**src/rtl/div_sched_pkg.sv**
```systemverilog
// Shared types and constants for the div_sched divider scheduler.
package div_sched_pkg;

    localparam int DW = 4;

    typedef enum logic [1:0] {IDLE, CALC, DONE} div_state_t;

    typedef logic id_t;

    typedef logic [$clog2(DW)-1:0] cnt_t;

endpackage

```
**src/rtl/div_sched_if.sv**
```systemverilog
// Request/response bundle between the two ALU requesters, the result consumer and div_sched.
interface div_sched_if;
    import div_sched_pkg::*;

    logic            req0_valid;
    logic [DW-1:0]   req0_a;
    logic [DW-1:0]   req0_b;
    logic            req0_ready;

    logic            req1_valid;
    logic [DW-1:0]   req1_a;
    logic [DW-1:0]   req1_b;
    logic            req1_ready;

    logic            rsp_valid;
    logic            rsp_ready;
    id_t             rsp_id;
    logic [2*DW-1:0] rsp_quo;
    logic            rsp_dz;
    logic            busy;

    modport master (
        output req0_valid, req0_a, req0_b, input req0_ready,
        output req1_valid, req1_a, req1_b, input req1_ready,
        output rsp_ready,
        input  rsp_valid, rsp_id, rsp_quo, rsp_dz, busy
    );

    modport slave (
        input  req0_valid, req0_a, req0_b, output req0_ready,
        input  req1_valid, req1_a, req1_b, output req1_ready,
        input  rsp_ready,
        output rsp_valid, rsp_id, rsp_quo, rsp_dz, busy
    );

endinterface

```
**src/rtl/div_iter_step.sv**
```systemverilog
// One restoring-division step: shift in a dividend bit, subtract the divisor if it fits.
module div_iter_step
    import div_sched_pkg::*;
(
    input  logic [DW:0]   r,
    input  logic          a_bit,
    input  logic [DW-1:0] b,
    output logic [DW:0]   r_next,
    output logic          q_bit
);

    logic [DW+1:0] r_shift;

    // The partial remainder stays below the divisor, so the 5-bit difference cannot overflow.
    assign r_shift = {r, a_bit};
    assign q_bit   = (r_shift >= {2'b00, b});
    assign r_next  = q_bit ? (r_shift[DW:0] - {1'b0, b}) : r_shift[DW:0];

endmodule

```
**src/rtl/div_sched.sv**
```systemverilog
// Two-port arbitrated 4-bit restoring divider returning {remainder, quotient}.
// Define DIV_SCHED_RR_EN for round-robin arbitration; default is fixed priority to port 0.
module div_sched
    import div_sched_pkg::*;
(
    input  logic       clk,
    input  logic       rst,
    div_sched_if.slave bus
);

    div_state_t      state;
    logic [DW-1:0]   a_q;
    logic [DW-1:0]   b_q;
    logic [DW-1:0]   q_q;
    logic [DW-1:0]   q_next;
    logic [DW:0]     r_q;
    logic [DW:0]     step_r;
    logic            step_q;
    cnt_t            cnt;
    id_t             id_q;
    id_t             rsp_id_q;
    logic [2*DW-1:0] rsp_quo_q;
    logic            rsp_dz_q;

    logic            prio0;
    logic            grant0;
    logic            grant1;
    logic            accept;
    id_t             acc_id;
    logic [DW-1:0]   acc_a;
    logic [DW-1:0]   acc_b;

`ifdef DIV_SCHED_RR_EN
    id_t last_q;

    // Port 0 has priority exactly when port 1 was served last.
    assign prio0 = last_q;

    always_ff @(posedge clk) begin
        if (rst) begin
            last_q <= 1'b1;
        end else if (accept) begin
            last_q <= acc_id;
        end
    end
`else
    assign prio0 = 1'b1;
`endif

    assign grant0 = bus.req0_valid && (prio0 || !bus.req1_valid);
    assign grant1 = bus.req1_valid && !grant0;

    assign bus.req0_ready = (state == IDLE) && grant0;
    assign bus.req1_ready = (state == IDLE) && grant1;

    assign accept = bus.req0_ready || bus.req1_ready;
    assign acc_id = grant1;
    assign acc_a  = grant1 ? bus.req1_a : bus.req0_a;
    assign acc_b  = grant1 ? bus.req1_b : bus.req0_b;

    div_iter_step u_step (
        .r      (r_q),
        .a_bit  (a_q[cnt]),
        .b      (b_q),
        .r_next (step_r),
        .q_bit  (step_q)
    );

    // NOTE: assign a default before the indexed update so no latch is inferred.
    always_comb begin
        q_next      = q_q;
        q_next[cnt] = step_q;
    end

    // NOTE: sequential state uses non-blocking assignments so every flop sees pre-edge values.
    // NOTE: operand and iteration registers are not reset; they are always loaded before use.
    always_ff @(posedge clk) begin
        if (rst) begin
            state     <= IDLE;
            rsp_id_q  <= 1'b0;
            rsp_quo_q <= '0;
            rsp_dz_q  <= 1'b0;
        end else begin
            case (state)
                IDLE: begin
                    if (accept) begin
                        a_q  <= acc_a;
                        b_q  <= acc_b;
                        id_q <= acc_id;
                        r_q  <= '0;
                        q_q  <= '0;
                        cnt  <= cnt_t'(DW - 1);
                        if (acc_b == '0) begin
                            rsp_quo_q <= '0;
                            rsp_dz_q  <= 1'b1;
                            rsp_id_q  <= acc_id;
                            state     <= DONE;
                        end else begin
                            state <= CALC;
                        end
                    end
                end
                CALC: begin
                    r_q <= step_r;
                    q_q <= q_next;
                    if (cnt == '0) begin
                        rsp_quo_q <= {step_r[DW-1:0], q_next};
                        rsp_dz_q  <= 1'b0;
                        rsp_id_q  <= id_q;
                        state     <= DONE;
                    end else begin
                        cnt <= cnt - 1'b1;
                    end
                end
                DONE: begin
                    if (bus.rsp_ready) begin
                        state <= IDLE;
                    end
                end
                default: state <= IDLE;
            endcase
        end
    end

    assign bus.rsp_valid = (state == DONE);
    assign bus.busy      = (state != IDLE);
    assign bus.rsp_id    = rsp_id_q;
    assign bus.rsp_quo   = rsp_quo_q;
    assign bus.rsp_dz    = rsp_dz_q;

endmodule

```
**src/flat_wrapper.sv**
```systemverilog
// flat-port wrapper written by rule: the top's interface ports become plain ports
module div_sched_flat import div_sched_pkg::*;
  (clk, rst, bus_req0_valid, bus_req0_a, bus_req0_b, bus_req0_ready, bus_req1_valid, bus_req1_a, bus_req1_b, bus_req1_ready, bus_rsp_ready, bus_rsp_valid, bus_rsp_id, bus_rsp_quo, bus_rsp_dz, bus_busy);
  div_sched_if bus_i ();
  input  logic clk;
  input  logic rst;
  input wire logic [$bits(bus_i.req0_valid)-1:0] bus_req0_valid;
  input wire logic [$bits(bus_i.req0_a)-1:0] bus_req0_a;
  input wire logic [$bits(bus_i.req0_b)-1:0] bus_req0_b;
  output wire logic [$bits(bus_i.req0_ready)-1:0] bus_req0_ready;
  input wire logic [$bits(bus_i.req1_valid)-1:0] bus_req1_valid;
  input wire logic [$bits(bus_i.req1_a)-1:0] bus_req1_a;
  input wire logic [$bits(bus_i.req1_b)-1:0] bus_req1_b;
  output wire logic [$bits(bus_i.req1_ready)-1:0] bus_req1_ready;
  input wire logic [$bits(bus_i.rsp_ready)-1:0] bus_rsp_ready;
  output wire logic [$bits(bus_i.rsp_valid)-1:0] bus_rsp_valid;
  output wire logic [$bits(bus_i.rsp_id)-1:0] bus_rsp_id;
  output wire logic [$bits(bus_i.rsp_quo)-1:0] bus_rsp_quo;
  output wire logic [$bits(bus_i.rsp_dz)-1:0] bus_rsp_dz;
  output wire logic [$bits(bus_i.busy)-1:0] bus_busy;
  assign bus_i.req0_valid = bus_req0_valid;
  assign bus_i.req0_a = bus_req0_a;
  assign bus_i.req0_b = bus_req0_b;
  assign bus_req0_ready = bus_i.req0_ready;
  assign bus_i.req1_valid = bus_req1_valid;
  assign bus_i.req1_a = bus_req1_a;
  assign bus_i.req1_b = bus_req1_b;
  assign bus_req1_ready = bus_i.req1_ready;
  assign bus_i.rsp_ready = bus_rsp_ready;
  assign bus_rsp_valid = bus_i.rsp_valid;
  assign bus_rsp_id = bus_i.rsp_id;
  assign bus_rsp_quo = bus_i.rsp_quo;
  assign bus_rsp_dz = bus_i.rsp_dz;
  assign bus_busy = bus_i.busy;
  div_sched u_core (.clk(clk), .rst(rst), .bus(bus_i));
endmodule
```
**config.mk**
```make
export PLATFORM = ihp-sg13g2
export DESIGN_NAME = div_sched_flat
export DESIGN_NICKNAME = d
export VERILOG_FILES = /design/src/rtl/div_sched_pkg.sv /design/src/rtl/div_sched_if.sv /design/src/rtl/div_iter_step.sv /design/src/rtl/div_sched.sv /design/src/flat_wrapper.sv
export SDC_FILE = /design/constraint.sdc
export NUM_CORES = 1
export LEC_CHECK = 0
export CORE_ASPECT_RATIO = 0.7
export CORE_MARGIN = 18
export CORE_UTILIZATION = 39
export DETAILED_ROUTE_END_ITERATION = 6
export DONT_BUFFER_PORTS = 1
export PLACE_DENSITY = 0.62
export SLEW_MARGIN = 40
export SYNTH_ARGS = -nofsm -noshare
export SYNTH_HDL_FRONTEND = slang
export SYNTH_SLANG_ARGS = --single-unit
```
**constraint.sdc**
```tcl
create_clock -name clk -period 2.4 [get_ports clk]
set_input_delay 0.48 -clock clk [delete_from_list [all_inputs] [get_ports clk]]
set_output_delay 0.48 -clock clk [all_outputs]
set_load 0.01 [all_outputs]
```
# --- Yosys cells after proc, flatten, opt, wreduce, memory -nomap -nowiden ---
# Index checks and enable logic that the tools add are counted.
classes:
  magnitude_cmp: 3
  n_eq_ne: 7
  muxes: 32
  n_reduce_logical: 16
  addsub: 2
  bitwise_logic: 1
ops:
  columns: ["operator", "n"]
  rows:
  - ["$mux W8", 3]
  - ["$pmux W8 S2", 1]
  - ["$mux W2", 6]
  - ["$mux W4", 3]
  - ["$mux W5", 2]
  - ["$pmux W5 S2", 1]
  - ["$reduce_and A3 Y1", 3]
  - ["$mux W1", 8]
  - ["$pmux W4 S2", 1]
  - ["$reduce_and A4 Y1", 2]
  - ["$ge A6 B4 Y1", 1]
  - ["$ne A2 B2 Y1 const B", 3]
  - ["$pmux W2 S3", 1]
  - ["$sub A5 B4 Y5", 1]
  - ["$bwmux W4", 1]
  - ["$logic_and A1 B1 Y1", 4]
  - ["$logic_not A2 Y1", 2]
  - ["$logic_not A4 Y1", 1]
  - ["$ne A2 B1 Y1 const B", 2]
  - ["$pmux W1 S2", 2]
  - ["$pmux W2 S2", 1]
  - ["$reduce_bool A2 Y1", 2]
  - ["$lt A2 B3 Y1 const B", 1]
  - ["$bmux W1 S2", 1]
  - ["other kinds (8)", 8]
totals:
  regBits: 32
  out_inout_bits: 14
  inputBits: 21
  elab_cells: 71

# --- Longest topological paths before layout ---
# Gate-level depths: netlist of run 1.
depth:
  word_depth: 7
  depth_mapped: 8
  ltp_nobuf: 7

# --- Hierarchy ---
# A second synthesis of run 1 with hierarchy kept.
unflattened:
  cells_unflattened: 194
  hier_area_um2: 3258.4
by_module_without_submodules:
  columns: ["mod", "seq_area_each_um2", "area_each_um2", "n_inst", "cells_each"]
  rows:
  - ["div_sched", 1518.7, 2786.7, 1, 149]
  - ["div_iter_step", 0.0, 471.7, 1, 45]

# --- Least setup slack after synthesis of run 1 ---
# OpenSTA, ideal clock, no wires.
synth_path:
  path_type: "input to output"
  start: "in bus_req1_valid"
  end: "out bus_req1_ready"
  slack_ps: 939
  arrival_ps: 981
  n_path_buf: 1
  stages: 3
  required_time_ps: 1920
  cell_sequence: "nor2b_1 -> buf_1 -> nor2b_1"
synth_between:
  elab_chain_cells: 2
synth_rtl:
  columns: ["element", "line", "rtl"]
  rows:
  - ["start, declared", "flat_wrapper.sv:11", "input wire logic [$bits(bus_i.req1_valid)-1:0] bus_req1_valid;"]
  - ["$logic_and A1 B1 Y1", "div_sched.sv:51", "assign grant1 = bus.req1_valid && !grant0;"]
  - ["$logic_and A1 B1 Y1", "div_sched.sv:54", "assign bus.req1_ready = (state == IDLE) && grant1;"]
  - ["end, declared", "flat_wrapper.sv:14", "output wire logic [$bits(bus_i.req1_ready)-1:0] bus_req1_ready;"]
# Every way passes these cells.

# --- Worst setup path after layout of run 1 ---
layout_path:
  start: "reg u_core.cnt[1]"
  end: "reg u_core.r_q[1]"
layout_between:
  elab_chain_cells: 5
  word_cells_on_any_way: 6
  cone_classes: "add/sub: 1; order compare: 1; mux: 4"
layout_rtl:
  columns: ["element", "line", "rtl"]
  rows:
  - ["start, declared", "div_sched.sv:19", "cnt_t cnt;"]
  - ["start signal, assigned", "div_sched.sv:92", "cnt <= cnt_t'(DW - 1);"]
  - ["start signal, assigned", "div_sched.sv:112", "cnt <= cnt - 1'b1;"]
  - ["$bmux W1 S2 (*)", "div_sched.sv:63", ".a_bit (a_q[cnt]),"]
  - ["$mux W1 (implied by the code) (*)", "div_sched.sv:63", null]
  - ["$sub A5 B4 Y5 or $ge A6 B4 Y1 (tied branches)", "div_iter_step.sv:17, div_iter_step.sv:16", null]
  - ["$mux W5 (*)", "div_iter_step.sv:17", "assign r_next = q_bit ? (r_shift[DW:0] - {1'b0, b}) : r_shift[DW:0];"]
  - ["$pmux W5 S2 (*)", "div_sched.sv:84", "case (state)"]
  - ["end signal, assigned", "div_sched.sv:104", "r_q <= step_r;"]
  - ["end, declared", "div_sched.sv:16", "logic [DW:0] r_q;"]
# Every way passes the cells marked *; elsewhere a longest branch is shown, timed or not. The select of a mux whose other input is x is not followed.
# A chain may end at the register's enable or synchronous reset.

==> reports/metrics.yaml, run 1 <==
syn_avg_cell_area_um2: 16.2
synth.distinct_cells: 30
pin_count: 35
slew-limit-headroom_pct: 85.3
taps: 0
yosys.area.top_type_share_pct: 46.1
clk_pin_slew_ns: 0.04
postCtsHoldBufs: 0
synthTopCellsByArea: "dfrbpq_1, mux2_1, o21ai_1"
post-cts-setup-buffers: 0
placed_area_mm2: 0.00348
floorplan.die.height_um: 113
final_hold_viol_count: 0
globalplace.congestion: 0.520
insertion_delay_ns: 0.22
drive_gt1_share_pct: 7.85
synth-seq-cells: 31
final_core_util_pct: 43.7
drt_iter0_drc: 70
yosys_warnings: 1
antenna_found_initial: 0
tightest_slew_ns: 0.368
viasPerCell: 5.80
syn-instance-count: 203
grt_start_max_net_pins: 10
drtAntennaViolNets: 0
setup_viol: 0
drv_fanout: 0
cts_root_buf: "buf_4"
worstPathArrival_ns: 1.55
cts_buffers: 9
layout_common_cells: "dfrbpq_1, tiehi, nand2_1"
final.setup_skew_ns: 0.00449
timing.final.ws_setup_ns: 0.934
place_ws_ns: 0.826
fin_area_mm2: 0.00362
cts_resized: 0
cts.sinks: 31
status: "completed"
place_hpwl_um: 4650
gr-total-overflow: 0
grt_first_pass_wirelength_um: 9530
groute.usage.overall_pct: 5.31
period_needed_ns: 1.47
maxSlewViolCount: 0
firstDrtPassIters: 4
htree_levels: 3
max_freq_mhz: 682
dieArea_mm2: 0.0165
p_per_area_mw_per_mm2: 452
tritoncts: "done"
min_path_type: "reg2reg"
worstSetupStartpointType: "flip-flop"
floorplan.initialDensity_pct: 39.8
ctsLongestPathBuffers: 2
rsz0062_at_grt: "no"
wl_per_cell_um: 23.8
finalPower_mw: 1.63
crit_path_end_kind: "flip-flop"
finalSetupTns_ns: 0
period_share_pct: 61.1
diodes: 0
cp_data_required_time_ns: 2.49
p_leak_nw: 303
wirelength_um: 5760
synth_area_leader_cell: "dfrbpq_1"
area_growth_pct: 9.80
portBuffers: 0
ir_drop_v: 0.00248
crit_type: "reg2reg"
remaining_drc_errors: 0
num_vias: 1403
final_net_count: 264
core_area_mm2: 0.00827
syn_area_mm2: 0.00329
row_count: 20
drv_cap: 0
die_x_um: 146
ys_seq_area_share_pct: 46.1
critPathMaxFanout: 7
grt_pass1_vias: 1531
==> logic make-up after synthesis <==
logic type	after synthesis	synth area share, %
other cells	1	0.220
xor+xnor	5	2.20
flops	31	46.1
buf+inv	17	3.96
mux	20	11.2
compound gates	48	14.8
simple gates	81	21.6
==> synthesized netlist by cell type <==
cell,number
a221oi_1,3
or3_1,1
nor2b_1,7
inv_1,9
nand3b_1,1
nor3_1,7
nor4_1,5
buf_2,1
xnor2_1,5
nand2_1,23
nand3_1,5
mux2_1,17
a21oi_1,15
a21o_1,8
inv_2,2
mux2_2,3
o21ai_1,19
nor4_2,1
nand2b_1,7
nor3_2,2
nor2b_2,1
and2_1,1
nor2_1,17
or2_1,2
tiehi,1
dfrbpq_1,31
buf_4,3
buf_1,2
a22oi_1,3
nor2_2,1
==> state kept, by name (all words and copies together) (netlist names) <==
signal / cells
u_core.state: 2
u_core.q_q: 3
u_core.r_q: 5
u_core.bus.rsp_quo: 8
u_core.cnt: 2
u_core.id_q: 1
u_core.bus.rsp_dz: 1
u_core.bus.rsp_id: 1
u_core.b_q: 4
u_core.a_q: 4
==> critical path, stage by stage, from the launching register on <==
cell and delay [ns]:
dfrbpq_1 0.27, mux2_2 0.24, nor3_2 0.11, nor2_2 0.08
a221oi_1 0.27, nor3_1 0.12, xnor2_1 0.14, o21ai_1 0.11
==> where the power goes <==
group | switching [mW] | internal, mW | total (mW)
sequential | 0.0716 | 0.839 | 0.911
combinational | 0.260 | 0.207 | 0.466
clock | 0.119 | 0.138 | 0.258
==> final timing paths <==
path | endpoint | slack, ns | start | cells past startpoint
worst min register to register | u_core.bus.rsp_quo[3] | 0.29 | u_core.q_q[3] | 2
worst max-delay path | u_core.r_q[1] | 0.93 | u_core.cnt[1] | 7
worst max register to register | u_core.r_q[1] | 0.93 | u_core.cnt[1] | 7
worst min-delay path | u_core.bus.rsp_quo[3] | 0.29 | u_core.q_q[3] | 2
==> cell type report <==
type | count | area (um2)
inverters | 11 | 63.5
clock inverters | 1 | 5.44
multi-input cells | 154 | 1640
clock buffers | 9 | 131
flip-flops and latches | 31 | 1520
tie cells | 31 | 225
fillers | 514 | 4660
repair buffers | 5 | 36.3
==> routing by layer <==
layer | up-vias | track usage (%) | wire (um)
Metal1 | 782 | - | -
Metal2 | 606 | 12.3 | 2960
Metal3 | 15 | 9.34 | 2750
Metal4 | 0 | 0 | 42
Metal5 | - | 0 | 0
==> stage by stage <==
step                      hold WS, ns  cells
after floorplan                 0.261    233
after global placement          0.280    232
after detailed placement        0.288    232
after CTS                       0.294    242
after global routing            0.292    242
final                           0.291    242
No activity file was read; power rests on OpenSTA's default activity.
==> run 2: changes to the inputs <==
Clock period 2.4 ns to 1.5 ns, I/O delays scaled along.
==> run 2 against run 1 <==
Net effect:
- die area did not move
- hold slack got worse by 0.16 ns
- first-iteration DRC count rose by 11%
- register-to-register slack got worse by 0.81 ns
- critical path type unchanged
- via count rose by 2.7%
- total power rose by 62%
- count of clock-buffer cells in the layout did not move
- highest routed layer unchanged
- non-clock buffer count rose by 4
- sequential share of layout area fell by 0.35 points
- largest cell class unchanged
- critical endpoint is now u_core.r_q[0]
==> reports/metrics.yaml, run 2 (synthesis gave the netlist of run 1 again) <==
status: "completed"
period_needed_ns: 1.38
setup_viol: 0
worstPathArrival_ns: 1.47
use_metal4_pct: 0
rsz0062_at_grt: "no"
row_count: 20
p_per_area_mw_per_mm2: 725
crit_type: "reg2reg"
drive_gt1_share_pct: 8.13
viasPerCell: 5.86
grt_pass1_vias: 1537
groute.usage.overall_pct: 5.35
n_fill_cell: 521
drv_cap: 0
cp_data_required_time_ns: 1.59
switching_share_pct: 27.7
cts.sinks: 31
floorplan.die.height_um: 113
maxSlewViolCount: 0
cts_buffers: 9
metal3_usage_pct: 9.23
final_net_count: 268
cts_resized: 0
drv_fanout: 0
critPathMaxFanout: 7
power_frac_seq_pct: 55.1
wirelength_um: 5860
r2r_start: "u_core.cnt[1]"
gr-total-overflow: 0
globalplace.congestion: 0.524
pin_count: 35
insertion_delay_ns: 0.23
worstSetupStartpointType: "flip-flop"
final_hold_viol_count: 0
largest_register_ffs: 8
p_leak_nw: 299
max_freq_mhz: 727
ir_drop_v: 0.00686
comb_power_share_pct: 28.9
place_hpwl_um: 4610
num_vias: 1441
firstDrtPassIters: 4
dieArea_mm2: 0.0165
min_path_type: "in2reg"
clk_pin_slew_ns: 0.04
ctsLongestPathBuffers: 2
wl_per_cell_um: 23.8
antenna_found_initial: 0
pwr-share-clk_pct: 16.0
core_area_mm2: 0.00827
taps: 0
finalSetupTns_ns: 0
drt_iter0_drc: 78
final.setup_skew_ns: 0.00805
grt_first_pass_wirelength_um: 9440
portBuffers: 0
diodes: 0
grt_most_used_layer: "Metal2"
remaining_drc_errors: 0
cts_root_buf: "buf_4"
grt_start_max_net_pins: 10
slew-limit-headroom_pct: 88.3
floorplan.initialDensity_pct: 39.8
period_share_pct: 91.8
crit_start: "u_core.cnt[1]"
hold_start: "rst"
drtAntennaViolNets: 0
tightest_slew_ns: 0.294
layout_common_cells: "dfrbpq_1, tiehi, nand2_1"
die_x_um: 146
timing.final.ws_setup_ns: 0.124
grtUsagemetal2_pct: 12.6
area_growth_pct: 10.7
tritoncts: "done"
htree_levels: 3
crit_path_end_kind: "flip-flop"
p_sw_uw: 733
p_int_mw: 1.91
place_ws_ns: 0.0648
## run 2: changes by cell type in the layout (fill, tap and decap cells not counted)
| cell | delta |
|---|---|
| buf_1 | +3 |
| buf_2 | +1 |
## run 2: path summary, 6_finish.rpt
path / endpoint / slack, ns / cells past startpoint
setup / recovery: u_core.r_q[0] / 0.12 / 8
hold / removal: u_core.state[1] / 0.13 / 1
setup reg to reg: u_core.r_q[0] / 0.12 / 8
hold reg to reg: u_core.id_q / 0.30 / 2
## run 2: cell type report
class,instances,area (um2),area share [%]
tie,31,225,6.17
clock buffer,9,131,3.58
clock inverter,1,5.44,0.149
sequential,31,1520,41.6
timing repair buffer,9,67.1,1.84
multi-input combinational,154,1640,44.9
inverter,11,63.5,1.74
## run 2: per-layer routing
metal | part of all wire, % | routed length, um
Metal2 | 52 | 3030
Metal4 | 0.53 | 31
Metal3 | 48 | 2800
Metal5 | 0 | 0
## run 2: power by group through the flow
stage               logic [mW]  clock network [mW]  registers (mW)
floorplan                0.629                   0            1.43
global placement         0.745                   0            1.47
detailed placement       0.739                   0            1.47
CTS                      0.745               0.435            1.46
global route             0.842               0.475            1.48
finish                   0.764               0.422            1.46
## run 2: critical path, stage by stage (launching register included)
cell and delay, ns:
dfrbpq_1 0.27, mux2_2 0.23, nor3_2 0.10, nor2_2 0.09, a221oi_1 0.16, buf_2 0.13
nor3_1 0.05, xnor2_1 0.13, o21ai_1 0.10
## run 2: through the flow
step / utilization (%) / hold WS, ns / power, mW / cells / cell area, um2
after floorplan: - / 0.261 / 2.06 / 233 / 3510
after global placement: 42.3 / 0.277 / 2.21 / 235 / 3500
after detailed placement: 42.3 / 0.278 / 2.21 / 235 / 3500
after CTS: 44.0 / 0.120 / 2.64 / 245 / 3640
after global routing: 44.1 / 0.100 / 2.80 / 246 / 3650
final: 44.1 / 0.128 / 2.64 / 246 / 3650
## run 2: what timing repair did
action	CTS	global route
setup endpoints to repair	0	6
hold buffers	0	0
setup buffers	0	1
==> run 3: changes to the inputs <==
Settings changed: CORE_ASPECT_RATIO 0.7 to default, CORE_UTILIZATION 39 to 62, PLACE_DENSITY 0.62 to 0.88.
==> run 3 against run 2 <==
Net effect:
- register-to-register slack better by 0.03 ns
- critical path depth is 1 lower
- non-clock buffer count unchanged
- clock skew about the same
- hold slack better by 0.0062 ns
- die area is 28% lower
- worst setup slack better by 0.028 ns
- largest power group unchanged
==> reports/metrics.yaml, run 3 (synthesis gave the netlist of run 1 again) <==
status: "completed"
grt_first_pass_wirelength_um: 9380
area_growth_pct: 10.7
insertion_delay_ns: 0.22
groute.usage.overall_pct: 7.04
drive_gt1_share_pct: 8.13
remaining_drc_errors: 0
floorplan.die.height_um: 109
setup_viol: 0
path_depth: 7
p_leak_nw: 112
crit_type: "reg2reg"
worstSetupStartpointType: "flip-flop"
pin_count: 35
pwr-share-clk_pct: 15.6
crit_slowest_cell: "a221oi_1"
p_int_mw: 1.91
hold_slack_ns: 0.134
diodes: 0
cpPeakStageDelay_ns: 0.25
cts.sinks: 31
row_count: 19
drtAntennaViolNets: 0
regArea_mm2: 0.00152
gr-total-overflow: 0
path_buf_inv: 0
reg2regPathDepth: 7
viasPerCell: 6.02
floorplan.initialDensity_pct: 63.3
multi_input_area_mm2: 0.00164
portBuffers: 0
cts_buffers: 9
cp_cell_sequence: "mux2_2, nor3_2, nor2_2, a221oi_1, nor3_1, xnor2_1, o21ai_1"
grt_start_max_net_pins: 10
stdcell_count: 246
die_x_um: 109
taps: 0
firstDrtPassIters: 4
min_path_type: "in2reg"
rsz0062_at_grt: "no"
r2r_setup_slack_ns: 0.15
dieArea_mm2: 0.0119
place_hpwl_um: 4410
drt_iter0_drc: 139
final_common_cell: "tiehi"
final_hold_viol_count: 0
clk_pin_slew_ns: 0.04
wirelength_um: 5700
cpLargestDelayFamily: "compound AO/OA/AOI/OAI gates"
final.setup_skew_ns: 0.00804
grt_pass1_vias: 1496
antenna_found_initial: 0
tightest_slew_ns: 0.303
drv_cap: 0
tritoncts: "done"
ctsLongestPathBuffers: 2
power_frac_seq_pct: 55.4
max_freq_mhz: 741
comb_power_share_pct: 29.0
cp_data_required_time_ns: 1.59
whs_path_depth: 1
htree_levels: 3
finalSetupTns_ns: 0
layout_common_cells: "tiehi, dfrbpq_1, nand2_1"
drv_fanout: 0
n_fill_cell: 262
num_vias: 1482
placedCellCount: 235
switching_share_pct: 27.8
worstHoldEndpoint: "u_core.bus.rsp_id"
period_needed_ns: 1.35
p_per_area_mw_per_mm2: 723
core_area_mm2: 0.00521
ir_drop_v: 0.00378
slew-limit-headroom_pct: 87.9
largest_register_ffs: 8
final_core_util_pct: 70.1
final_net_count: 268
cts_root_buf: "buf_4"
globalplace.congestion: 0.506
maxSlewViolCount: 0
crit_path_end_kind: "flip-flop"
r2r_end: "u_core.bus.rsp_quo[5]"
r2r_start: "u_core.cnt[1]"
p_sw_uw: 733
wl_per_cell_um: 23.2
critPathMaxFanout: 7
worstPathArrival_ns: 1.44
period_share_pct: 89.9
postCtsHoldBufs: 0
hold_start: "rst"
==> run 3: cell types whose count changed in the layout (fill, tap and decap cells not counted) <==
cell / before / now
buf_1: 8 / 9
buf_2: 1 / 0
dfrbpq_1: 31 / 30
dfrbpq_2: 0 / 1
==> run 3: layout make-up <==
| type | instances | area share, % |
|---|---|---|
| Multi-Input combinational cell | 154 | 44.9 |
| Sequential cell | 31 | 41.7 |
| Tie cell | 31 | 6.17 |
| Clock buffer | 9 | 3.58 |
| Timing Repair Buffer | 9 | 1.79 |
| Inverter | 11 | 1.74 |
| Clock inverter | 1 | 0.149 |
==> run 3: worst max path at each step <==
stage                     slack, ns          start                    end
after floorplan                0.27  u_core.cnt[1]  u_core.bus.rsp_quo[5]
after global placement         0.15  bus_req1_b[2]  u_core.bus.rsp_quo[1]
after detailed placement       0.13  bus_req1_b[2]  u_core.bus.rsp_quo[1]
after CTS                      0.12  u_core.cnt[1]  u_core.bus.rsp_quo[5]
after global routing          0.005  u_core.cnt[0]          u_core.r_q[1]
final                          0.15  u_core.cnt[1]  u_core.bus.rsp_quo[5]
==> run 3: worst register-to-register path, stage by stage (launching register included) <==
cell      delay, ns
dfrbpq_2       0.22
mux2_2         0.21
nor3_2         0.10
nor2_2         0.09
a221oi_1       0.25
nor3_1         0.12
xnor2_1        0.14
o21ai_1        0.10
==> run 3: what timing repair did <==
| action | CTS | global route |
|---|---|---|
| endpoints found under the setup margin | 0 | 3 |
| resized for setup | 0 | 1 |
| setup buffers | 0 | 1 |
==> run 3: layer usage <==
metal | vias up | share of wire (%) | wire, um | GRT usage (%)
Metal1 | 790 | - | - | -
Metal2 | 655 | 58 | 3330 | 20.4
Metal3 | 37 | 38 | 2190 | 9.33
Metal4 | 0 | 3.1 | 177 | 0
Metal5 | - | 0 | 0 | 0
==> run 3: stage by stage <==
step	cell area [um2]	power, mW	setup slack, ns
after floorplan	3510	2.06	0.269
after global placement	3500	2.18	0.153
after detailed placement	3500	2.20	0.131
after CTS	3640	2.62	0.118
after global routing	3650	2.77	0.00502
final	3650	2.64	0.151
==> run 3: power by group through the flow <==
stage               sequential (mW)  combinational, mW  clock (mW)
floorplan                      1.43              0.629           0
finish                         1.46              0.765       0.411
global placement               1.47              0.709           0
global route                   1.48              0.844       0.449
CTS                            1.46              0.740       0.419
detailed placement             1.47              0.731           0
